===== src/rtl/fp32_pkg.sv =====
// Shared binary32 constants, opcode encoding and the unpacked-operand view
// used by the fp_alu datapaths.
package fp32_pkg;

    localparam int          EXP_BIAS = 127;
    localparam logic [7:0]  EXP_MAX  = 8'hFF;
    localparam logic [31:0] QNAN     = 32'h7FC0_0000;

    typedef enum logic [1:0] {
        OP_ADD = 2'b00,
        OP_SUB = 2'b01,
        OP_MUL = 2'b10,
        OP_RSV = 2'b11
    } op_e;

    // mant carries the hidden bit; subnormals are reported as zero.
    typedef struct packed {
        logic        sign;
        logic [7:0]  exp;
        logic [23:0] mant;
        logic        is_zero;
        logic        is_inf;
        logic        is_nan;
    } fp_unpacked_t;

    function automatic fp_unpacked_t fp_unpack(input logic [31:0] x);
        fp_unpacked_t u;
        u.sign    = x[31];
        u.exp     = x[30:23];
        u.mant    = {1'b1, x[22:0]};
        u.is_zero = (x[30:23] == 8'd0);
        u.is_inf  = (x[30:23] == EXP_MAX) && (x[22:0] == 23'd0);
        u.is_nan  = (x[30:23] == EXP_MAX) && (x[22:0] != 23'd0);
        return u;
    endfunction

    // Leading-zero count of a 27-bit value; 27 when the value is zero.
    function automatic logic [4:0] lzc27(input logic [26:0] v);
        logic [4:0] n;
        n = 5'd27;
        for (int i = 0; i < 27; i++) begin
            if (v[i]) n = 5'(26 - i);
        end
        return n;
    endfunction

endpackage


===== src/rtl/fp32_round_pack.sv =====
// Round-to-nearest-even, overflow-to-infinity and flush-to-zero, then pack
// a normalised significand (hidden bit at [26], G/R/S at [2:0]) into binary32.
module fp32_round_pack
    import fp32_pkg::*;
(
    input  logic               sign,
    input  logic signed [9:0]  exp_unb,
    input  logic [26:0]        sig,
    output logic [31:0]        result
);

    logic               round_up;
    logic [24:0]        mant_rnd;
    logic signed [10:0] exp_b;
    logic [22:0]        frac;

    always_comb begin
        round_up = sig[2] & (sig[1] | sig[0] | sig[3]);
        mant_rnd = {1'b0, sig[26:3]} + {24'd0, round_up};
        exp_b    = {exp_unb[9], exp_unb} + 11'(EXP_BIAS) + {10'd0, mant_rnd[24]};
        frac     = mant_rnd[24] ? mant_rnd[23:1] : mant_rnd[22:0];
        if (exp_b >= 11'sd255) begin
            result = {sign, EXP_MAX, 23'd0};
        end else if (exp_b <= 11'sd0) begin
            result = {sign, 31'd0};
        end else begin
            result = {sign, exp_b[7:0], frac};
        end
    end

endmodule


===== src/rtl/fp_alu.sv =====
// Registered binary32 add/sub/mul unit: combinational float datapath feeding
// a single output register, one result per clock.
module fp_alu
    import fp32_pkg::*;
(
    input  logic        clk,
    input  logic        rst,
    input  logic [31:0] A,
    input  logic [31:0] B,
    input  logic [1:0]  OpCode,
    output logic [31:0] O
);

    op_e                op;
    fp_unpacked_t       ua;
    fp_unpacked_t       ub;
    logic               b_sign_eff;
    logic               a_bigger;
    logic               eff_sub;
    logic               big_sign;
    logic [7:0]         big_exp;
    logic [7:0]         small_exp;
    logic [23:0]        big_mant;
    logic [23:0]        small_mant;
    logic [7:0]         exp_diff;
    logic [26:0]        small_ext;
    logic [26:0]        lost;
    logic [26:0]        aligned;
    logic [27:0]        sum;
    logic [4:0]         lz;
    logic [26:0]        add_sig;
    logic signed [9:0]  add_exp;
    logic [47:0]        prod;
    logic [26:0]        mul_sig;
    logic signed [9:0]  mul_exp;
    logic               mul_sign;
    logic               rp_sign;
    logic signed [9:0]  rp_exp;
    logic [26:0]        rp_sig;
    logic [31:0]        rp_out;
    logic [31:0]        o_d;
    logic [31:0]        o_q;

    always_comb begin
        op         = op_e'(OpCode);
        ua         = fp_unpack(A);
        ub         = fp_unpack(B);
        b_sign_eff = ub.sign ^ (op == OP_SUB);

        a_bigger   = {ua.exp, ua.mant} >= {ub.exp, ub.mant};
        big_sign   = a_bigger ? ua.sign : b_sign_eff;
        big_exp    = a_bigger ? ua.exp  : ub.exp;
        big_mant   = a_bigger ? ua.mant : ub.mant;
        small_exp  = a_bigger ? ub.exp  : ua.exp;
        small_mant = a_bigger ? ub.mant : ua.mant;
        eff_sub    = ua.sign ^ b_sign_eff;
        exp_diff   = big_exp - small_exp;
        small_ext  = {small_mant, 3'b000};
        lost       = small_ext & ~(27'h7FF_FFFF << exp_diff);

        // Past 25 positions nothing of the smaller operand reaches G or R.
        if (exp_diff >= 8'd26) begin
            aligned = 27'd1;
        end else begin
            aligned = (small_ext >> exp_diff) | {26'd0, |lost};
        end

        if (eff_sub) begin
            sum = {1'b0, big_mant, 3'b000} - {1'b0, aligned};
        end else begin
            sum = {1'b0, big_mant, 3'b000} + {1'b0, aligned};
        end

        lz = lzc27(sum[26:0]);
        if (sum[27]) begin
            add_sig = {sum[27:2], sum[1] | sum[0]};
            add_exp = $signed({2'b00, big_exp}) - 10'sd126;
        end else begin
            add_sig = sum[26:0] << lz;
            add_exp = $signed({2'b00, big_exp}) - 10'sd127 - $signed({5'd0, lz});
        end

        prod     = 48'(ua.mant) * 48'(ub.mant);
        mul_sign = ua.sign ^ ub.sign;
        if (prod[47]) begin
            mul_sig = {prod[47:22], |prod[21:0]};
            mul_exp = $signed({2'b00, ua.exp}) + $signed({2'b00, ub.exp}) - 10'sd253;
        end else begin
            mul_sig = {prod[46:21], |prod[20:0]};
            mul_exp = $signed({2'b00, ua.exp}) + $signed({2'b00, ub.exp}) - 10'sd254;
        end

        rp_sign = (op == OP_MUL) ? mul_sign : big_sign;
        rp_exp  = (op == OP_MUL) ? mul_exp  : add_exp;
        rp_sig  = (op == OP_MUL) ? mul_sig  : add_sig;
    end

    fp32_round_pack u_round_pack (
        .sign    (rp_sign),
        .exp_unb (rp_exp),
        .sig     (rp_sig),
        .result  (rp_out)
    );

    // Special operands override the numeric path.
    always_comb begin
        o_d = 32'd0;
        case (op)
            OP_ADD, OP_SUB: begin
                if (ua.is_nan || ub.is_nan) begin
                    o_d = QNAN;
                end else if (ua.is_inf && ub.is_inf) begin
                    o_d = (ua.sign != b_sign_eff) ? QNAN : {ua.sign, EXP_MAX, 23'd0};
                end else if (ua.is_inf) begin
                    o_d = {ua.sign, EXP_MAX, 23'd0};
                end else if (ub.is_inf) begin
                    o_d = {b_sign_eff, EXP_MAX, 23'd0};
                end else if (ua.is_zero && ub.is_zero) begin
                    o_d = {ua.sign & b_sign_eff, 31'd0};
                end else if (ub.is_zero) begin
                    o_d = A;
                end else if (ua.is_zero) begin
                    o_d = {b_sign_eff, B[30:0]};
                end else if (sum == 28'd0) begin
                    o_d = 32'd0;
                end else begin
                    o_d = rp_out;
                end
            end
            OP_MUL: begin
                if (ua.is_nan || ub.is_nan) begin
                    o_d = QNAN;
                end else if ((ua.is_inf && ub.is_zero) || (ua.is_zero && ub.is_inf)) begin
                    o_d = QNAN;
                end else if (ua.is_inf || ub.is_inf) begin
                    o_d = {mul_sign, EXP_MAX, 23'd0};
                end else if (ua.is_zero || ub.is_zero) begin
                    o_d = {mul_sign, 31'd0};
                end else begin
                    o_d = rp_out;
                end
            end
            default: o_d = 32'd0;
        endcase
    end

    always_ff @(posedge clk or posedge rst) begin
        if (rst) begin
            o_q <= 32'd0;
        end else begin
            o_q <= o_d;
        end
    end

    assign O = o_q;

endmodule


===== config.mk =====
export PLATFORM = ihp-sg13g2
export DESIGN_NAME = fp_alu
export DESIGN_NICKNAME = d
export VERILOG_FILES = /design/src/rtl/fp32_pkg.sv /design/src/rtl/fp32_round_pack.sv /design/src/rtl/fp_alu.sv
export SDC_FILE = /design/constraint.sdc
export NUM_CORES = 2
export LEC_CHECK = 0
export BUFFER_PORTS_ARGS = -buffer_cell sg13g2_buf_2
export CAP_MARGIN = 30
export CORE_MARGIN = 20
export CORE_UTILIZATION = 55
export DETAILED_ROUTE_END_ITERATION = 16
export PLACE_DENSITY = 0.82
export SLEW_MARGIN = 0
export SYNTH_ARGS = -nofsm -noshare
export SYNTH_HDL_FRONTEND = slang
export SYNTH_HIERARCHICAL = 1
export SYNTH_SLANG_ARGS = --single-unit
export TNS_END_PERCENT = 30

===== constraint.sdc =====
create_clock -name clk -period 7 [get_ports clk]
set_input_delay 0.7 -clock clk [delete_from_list [all_inputs] [get_ports clk]]
set_output_delay 0.7 -clock clk [all_outputs]
set_load 0.05 [all_outputs]

After elaboration in Yosys (flattened, before gate mapping)
Cells that the tools add are included.
- bits in registers: 32
- input bits: 68
- output and inout port bits: 32
- logic and storage cells: 119
- add/sub/neg operators: 12
- $mul: 1
- order comparisons: 4
- equal/unequal tests: 5
- shift-type cells: 3
- muxes and demuxes: 58
- bitwise gates (word level): 11
- reduce and logical (&&, ||, !) cells: 24
- operators with widths (cell ; number):
    32-bit 2-to-1 mux ; 13
    5-bit 2-to-1 mux ; 26
    27-bit 2-to-1 mux ; 4
    23-bit 2-to-1 mux ; 3
    32-bit one-hot mux with 2 select lines ; 1
    31-bit 2-to-1 mux ; 2
    24-bit by 24-bit multiplier with 48-bit output ; 1
    23-bit zero test ; 2
    23-bit nonzero test ; 2
    32-bit >= comparator ; 1
    10-bit 2-to-1 mux ; 3
    27-bit by 27-bit adder with 28-bit output ; 1
    28-bit zero test ; 1
    28-bit 2-to-1 mux ; 1
    27-bit by 27-bit subtractor with 28-bit output ; 1
    27-bit AND ; 1
    27-bit NOT ; 1
    27-bit by 1-bit OR with 27-bit output ; 1
    27-bit OR reduction ; 1
    27-bit by 5-bit << shifter with 27-bit output ; 1
    27-bit by 8-bit << shifter with 27-bit output, first input constant ; 1
    27-bit by 8-bit right shift with 27-bit output ; 1
    24-bit by 1-bit adder with 25-bit output ; 1
    22-bit OR reduction ; 1
    26 further kinds ; 47

Longest topological paths before layout
- depth after elaboration: 58
- depth in mapped cells: 65
- depth with buffers taken out: 44

By module
Netlist, hierarchy kept.
- modules (own cells, without submodules) (module ; times used ; cells each ; area each (um^2) ; sequential area each (um^2)):
    fp_alu ; 1 ; 7397 ; 76935.7 ; 1567.6
    fp32_round_pack ; 1 ; 143 ; 1585.8 ; 0.0

Least setup slack after synthesis
OpenSTA, ideal clock, no wires.
- path kind: input to register
- start: input B[23]
- end: register o_q[22], in the netlist O[22]
- arrival: 6.955 ns
- path slack: -0.084 ns
- cell stages on the path: 59
- path buffers: 16
- cells stage by stage: buf_4 -> nand2b_2 -> buf_8 -> a221oi_1 -> a221oi_1 -> a221oi_1 -> buf_4 -> buf_8 -> mux2_1 -> a221oi_1 -> buf_8 -> buf_8 -> buf_8 -> buf_8 -> a221oi_1 -> o21ai_1 -> a21oi_1 -> or4_1 -> (+23 left out) -> buf_4 -> a21o_1 -> a21oi_1 -> xor2_1 -> o21ai_1 -> inv_1 -> nand4_1 -> a21oi_2 -> a221oi_1 -> nand4_1 -> buf_4 -> buf_16 -> nor2_2 -> and2_1 -> a22oi_1 -> o21ai_1 -> a221oi_1 -> o21ai_1
- elaborated cells on any way between the ends: 94
- classes of those cells: add/sub (12); order compare (4); eq/ne (1); shift (3); mux (54); bitwise (7); reduce/logical (13)
- RTL lines (element ; line ; RTL):
    start: declaration ; fp_alu.sv:9 ; input logic [31:0] B,
    32-bit >= comparator ; fp_alu.sv:50 ; a_bigger = {ua.exp, ua.mant} >= {ub.exp, ub.mant};
    8-bit 2-to-1 mux (on tied branches) ; fp_alu.sv:52, fp_alu.sv:54 ;
    8-bit subtractor ; fp_alu.sv:57 ; exp_diff = big_exp - small_exp;
    27-bit by 8-bit << shifter with 27-bit output ; fp_alu.sv:59 ; lost = small_ext & ~(27'h7FF_FFFF << exp_diff);
    27-bit NOT ; fp_alu.sv:59 ;
    27-bit AND ; fp_alu.sv:59 ;
    27-bit OR reduction ; fp_alu.sv:65 ; aligned = (small_ext >> exp_diff) | {26'd0, |lost};
    27-bit by 1-bit OR with 27-bit output ; fp_alu.sv:65 ;
    (+33 left out) ; -- ;
    via rp_exp[6] ; fp_alu.sv:38 ; logic signed [9:0] rp_exp;
    (+5 left out) ; -- ;
    via rp_out[22] ; fp_alu.sv:40 ; logic [31:0] rp_out;
    (+2 left out) ; -- ;
    32-bit 2-to-1 mux ; fp_alu.sv:120 ; end else if (ub.is_zero) begin
    32-bit 2-to-1 mux ; fp_alu.sv:118 ; end else if (ua.is_zero && ub.is_zero) begin
    32-bit 2-to-1 mux ; fp_alu.sv:116 ; end else if (ub.is_inf) begin
    32-bit 2-to-1 mux ; fp_alu.sv:114 ; end else if (ua.is_inf) begin
    32-bit 2-to-1 mux ; fp_alu.sv:112 ; end else if (ua.is_inf && ub.is_inf) begin
    32-bit 2-to-1 mux ; fp_alu.sv:110 ; if (ua.is_nan || ub.is_nan) begin
    32-bit one-hot mux with 2 select lines (*) ; fp_alu.sv:108 ; case (op)
    via o_d[22] ; fp_alu.sv:41 ; logic [31:0] o_d;
    end signal: assignment ; fp_alu.sv:149 ; o_q <= 32'd0;
    end signal: assignment ; fp_alu.sv:151 ; o_q <= o_d;
    end: declaration ; fp_alu.sv:42 ; logic [31:0] o_q;
The timed path passes the listed nets; every way through them passes the cells marked *.

Worst setup path after layout
- start: input B[1]
- end: register o_q[21], in the netlist O[21]
- elaborated cells on any way between the ends: 92
- classes of those cells: add/sub (9); mul (1); order compare (4); shift (3); mux (55); bitwise (7); reduce/logical (13)
- RTL lines (element ; line ; RTL):
    32-bit >= comparator ; fp_alu.sv:50 ;
    8-bit 2-to-1 mux (on tied branches) ; fp_alu.sv:52, fp_alu.sv:54 ;
    8-bit subtractor ; fp_alu.sv:57 ;
    27-bit by 8-bit << shifter with 27-bit output ; fp_alu.sv:59 ;
    27-bit NOT ; fp_alu.sv:59 ;
    27-bit AND ; fp_alu.sv:59 ;
    27-bit OR reduction ; fp_alu.sv:65 ;
    27-bit by 1-bit OR with 27-bit output ; fp_alu.sv:65 ;
    (+33 left out) ; -- ;
    via rp_sig[24] ; fp_alu.sv:39 ; logic [26:0] rp_sig;
    (+5 left out) ; -- ;
    via rp_out[21] ; fp_alu.sv:40 ;
    (+2 left out) ; -- ;
    32-bit 2-to-1 mux ; fp_alu.sv:120 ;
    32-bit 2-to-1 mux ; fp_alu.sv:118 ;
    32-bit 2-to-1 mux ; fp_alu.sv:116 ;
    32-bit 2-to-1 mux ; fp_alu.sv:114 ;
    32-bit 2-to-1 mux ; fp_alu.sv:112 ;
    32-bit 2-to-1 mux ; fp_alu.sv:110 ;
    32-bit one-hot mux with 2 select lines (*) ; fp_alu.sv:108 ;
    via o_d[21] ; fp_alu.sv:41 ;
Marked as above.

==> run summary <==
status = finished with violations
failing checks = negative setup slack
core area = 141200 um^2
DR pass1 iterations = 6
die area = 174600 um^2
first-pass GRT wire length = 384.4 mm
DR vias/cell = 6.993
ANT cells = 0
Port Buffers = 99
final hold viol count = 0
Slew Viols, Final = 0
largest net degree at the start of global routing = 9
CP Capture Type = register
syn_nets = 7608
Main synth FF type = dfrbpq_1
Synth warnings = 4
CP max stage delay = 260 ps
Least-Margin Pin Slew = 606.6 ps
post-route cell area = 94050 um^2
Worst-path clk slew = 20 ps
vias in the first global route = 56.84k
DRC = 0
Period Utilization, post-route = 1.180
I/O pin total = 100
sequential fraction of the synthesis area = 0.01996
FF+latch area = 1568 um^2
mean post-synth cell area = 10.41 um^2
cell area after synthesis = 78530 um^2
Hold Crit Class = input port to register
placed cell area = 90930 um^2
fmax = 121.1 MHz
CTS Sinks = 32
Metal3 WL = 98.70 mm
Root Driver = buf_16
hold depth = 3
Yosys reg bits = 32
Hold EP = O[22]
die width = 417.9 um
DRT Metal2 WL = 102.5 mm
gr usage total = 0.1781
max reg flops = 32
Final Wtd Congestion = 0.6445
FILL cells = 6709
final setup fails = 31
max-fanout violation count = 0
CTS H-tree depth = 3
crit path DAT = 8300 ps
Cells after Synth = 7540
minimum clock period = 8258 ps
critical path type = input port to register
unrepaired setup endpoints after global routing = true
dpl ws = -989.5 ps
setup slack after layout = -1258 ps
WL/cell = 27.94 um
min-delay src = OpCode[1]
crit-path max FO = 5
initial core utilization = 0.5562
Hold Slack = 886.9 ps
fin nets = 9710
area added between synthesis and finish = 19.76%
DRT iter0 DRCs = 8417
clock buffer count from CTS = 9
final wirelength = 269.3 mm
Worst slew margin = 0.7581
CP required = 7040 ps
CP max stage cell = a221oi_1
Die Ht = 417.9 um
tapcell count = 0
Post-DRT Antenna Nets = 0
HPWL after detailed placement = 210.2 mm
via count = 67.41k
Metal4 wire len = 62.53 mm
share of cells above drive strength 1 = 0.07531
Critical Path Source Type = input port
CP dominant cell by count = buf_1
Max Cap Viol = 0
Post-Route Setup TNS = -33020 ps
Yosys cell types = 43
multi-input combinational cell area = 65820 um^2
Rows = 99
total grt overflow = 0
CTS tree = done
Clock Path Buffers = 2
initial antenna violation count = 0
metrics by stage:
stage	utilization	std cells
final	0.6661	9640
after global routing	0.6661	9640
after CTS	0.6561	9517
after detailed placement	0.6440	9390
after global placement	0.6440	9390
after floorplan	-	7540
critical path: cells and delay by family:
family                 cells  cell delay [ps]
buffers and inverters     34             2910
XOR/XNOR                   9             1480
AO/OA/AOI/OAI             19             2290
AND/OR/NAND/NOR            8              890
final cells by class:
cell class                      instances  share of cell area
Inverter                              221             0.01298
Clock buffer                            9            0.004341
Timing Repair Buffer                 3079              0.2662
Multi-Input combinational cell       6299              0.6999
Sequential cell                        32             0.01667
cell usage after synthesis (99+ instances only):
cell type,instances,share of area
mux2_1,167,0.039
nor2b_1,113,0.013
nand3_1,199,0.023
or2_1,168,0.019
nand4_1,124,0.017
and2_1,249,0.029
nand2_1,1101,0.10
buf_8,99,0.030
buf_1,541,0.050
nor3_1,136,0.016
inv_1,213,0.015
nand2b_1,155,0.018
a22oi_1,201,0.028
a21o_1,169,0.027
a221oi_1,169,0.031
buf_4,122,0.023
buf_2,218,0.025
nor2_1,627,0.058
xnor2_1,800,0.15
o21ai_1,772,0.089
xor2_1,301,0.056
a21oi_1,540,0.062
placed cells by master, fill, tap and decap left out, drive strengths merged, types with 116 or more instances in the layout:
cell type | Yosys | routed
a21o | 169 | 169
a21oi | 555 | 555
a221oi | 169 | 169
a22oi | 201 | 201
and2 | 249 | 249
buf | 988 | 3088
inv | 221 | 221
mux2 | 169 | 169
nand2 | 1112 | 1112
nand2b | 157 | 157
nand3 | 199 | 199
nand4 | 124 | 124
nor2 | 652 | 652
nor2b | 116 | 116
nor3 | 141 | 141
o21ai | 772 | 772
or2 | 169 | 169
xnor2 | 800 | 800
xor2 | 301 | 301
worst max path at each step:
stage / endpoint / slack (ps) / startpoint
after detailed placement: O[13] / -990 / A[2]
final: O[21] / -1260 / B[1]
after global routing: O[21] / -1600 / B[1]
after global placement: O[26] / -500 / A[3]
after floorplan: O[22] / -30 / B[23]
after CTS: O[22] / -380 / B[23]
routing by layer:
| metal | track usage | vias up | part of all wire |
|---|---|---|---|
| Metal1 | - | 29431 | - |
| Metal2 | 0.4277 | 28894 | 0.38 |
| Metal3 | 0.2470 | 8478 | 0.37 |
| Metal4 | 0.05491 | 609 | 0.23 |
| Metal5 | 0.005969 | - | 0.021 |
logic make-up (layout without fill, tap and decap cells):
logic type      Yosys count  in the layout  synth area share
simple gates           3139           3139            0.3375
buf+inv                1209           3309            0.1476
flops                    32             32           0.01996
compound gates         1866           1866            0.2407
xor+xnor               1101           1101            0.2035
mux                     193            193           0.05074
what timing repair did:
action,in CTS,in global routing
gates resized for setup,68,113
pin swaps,151,186
cloned,0,0
setup endpoints to repair,31,31
setup buffers,118,125
hold buffers,0,0
Power is not shown: default switching activity piles up to over one toggle a cycle in this logic, so the estimate is an artifact.
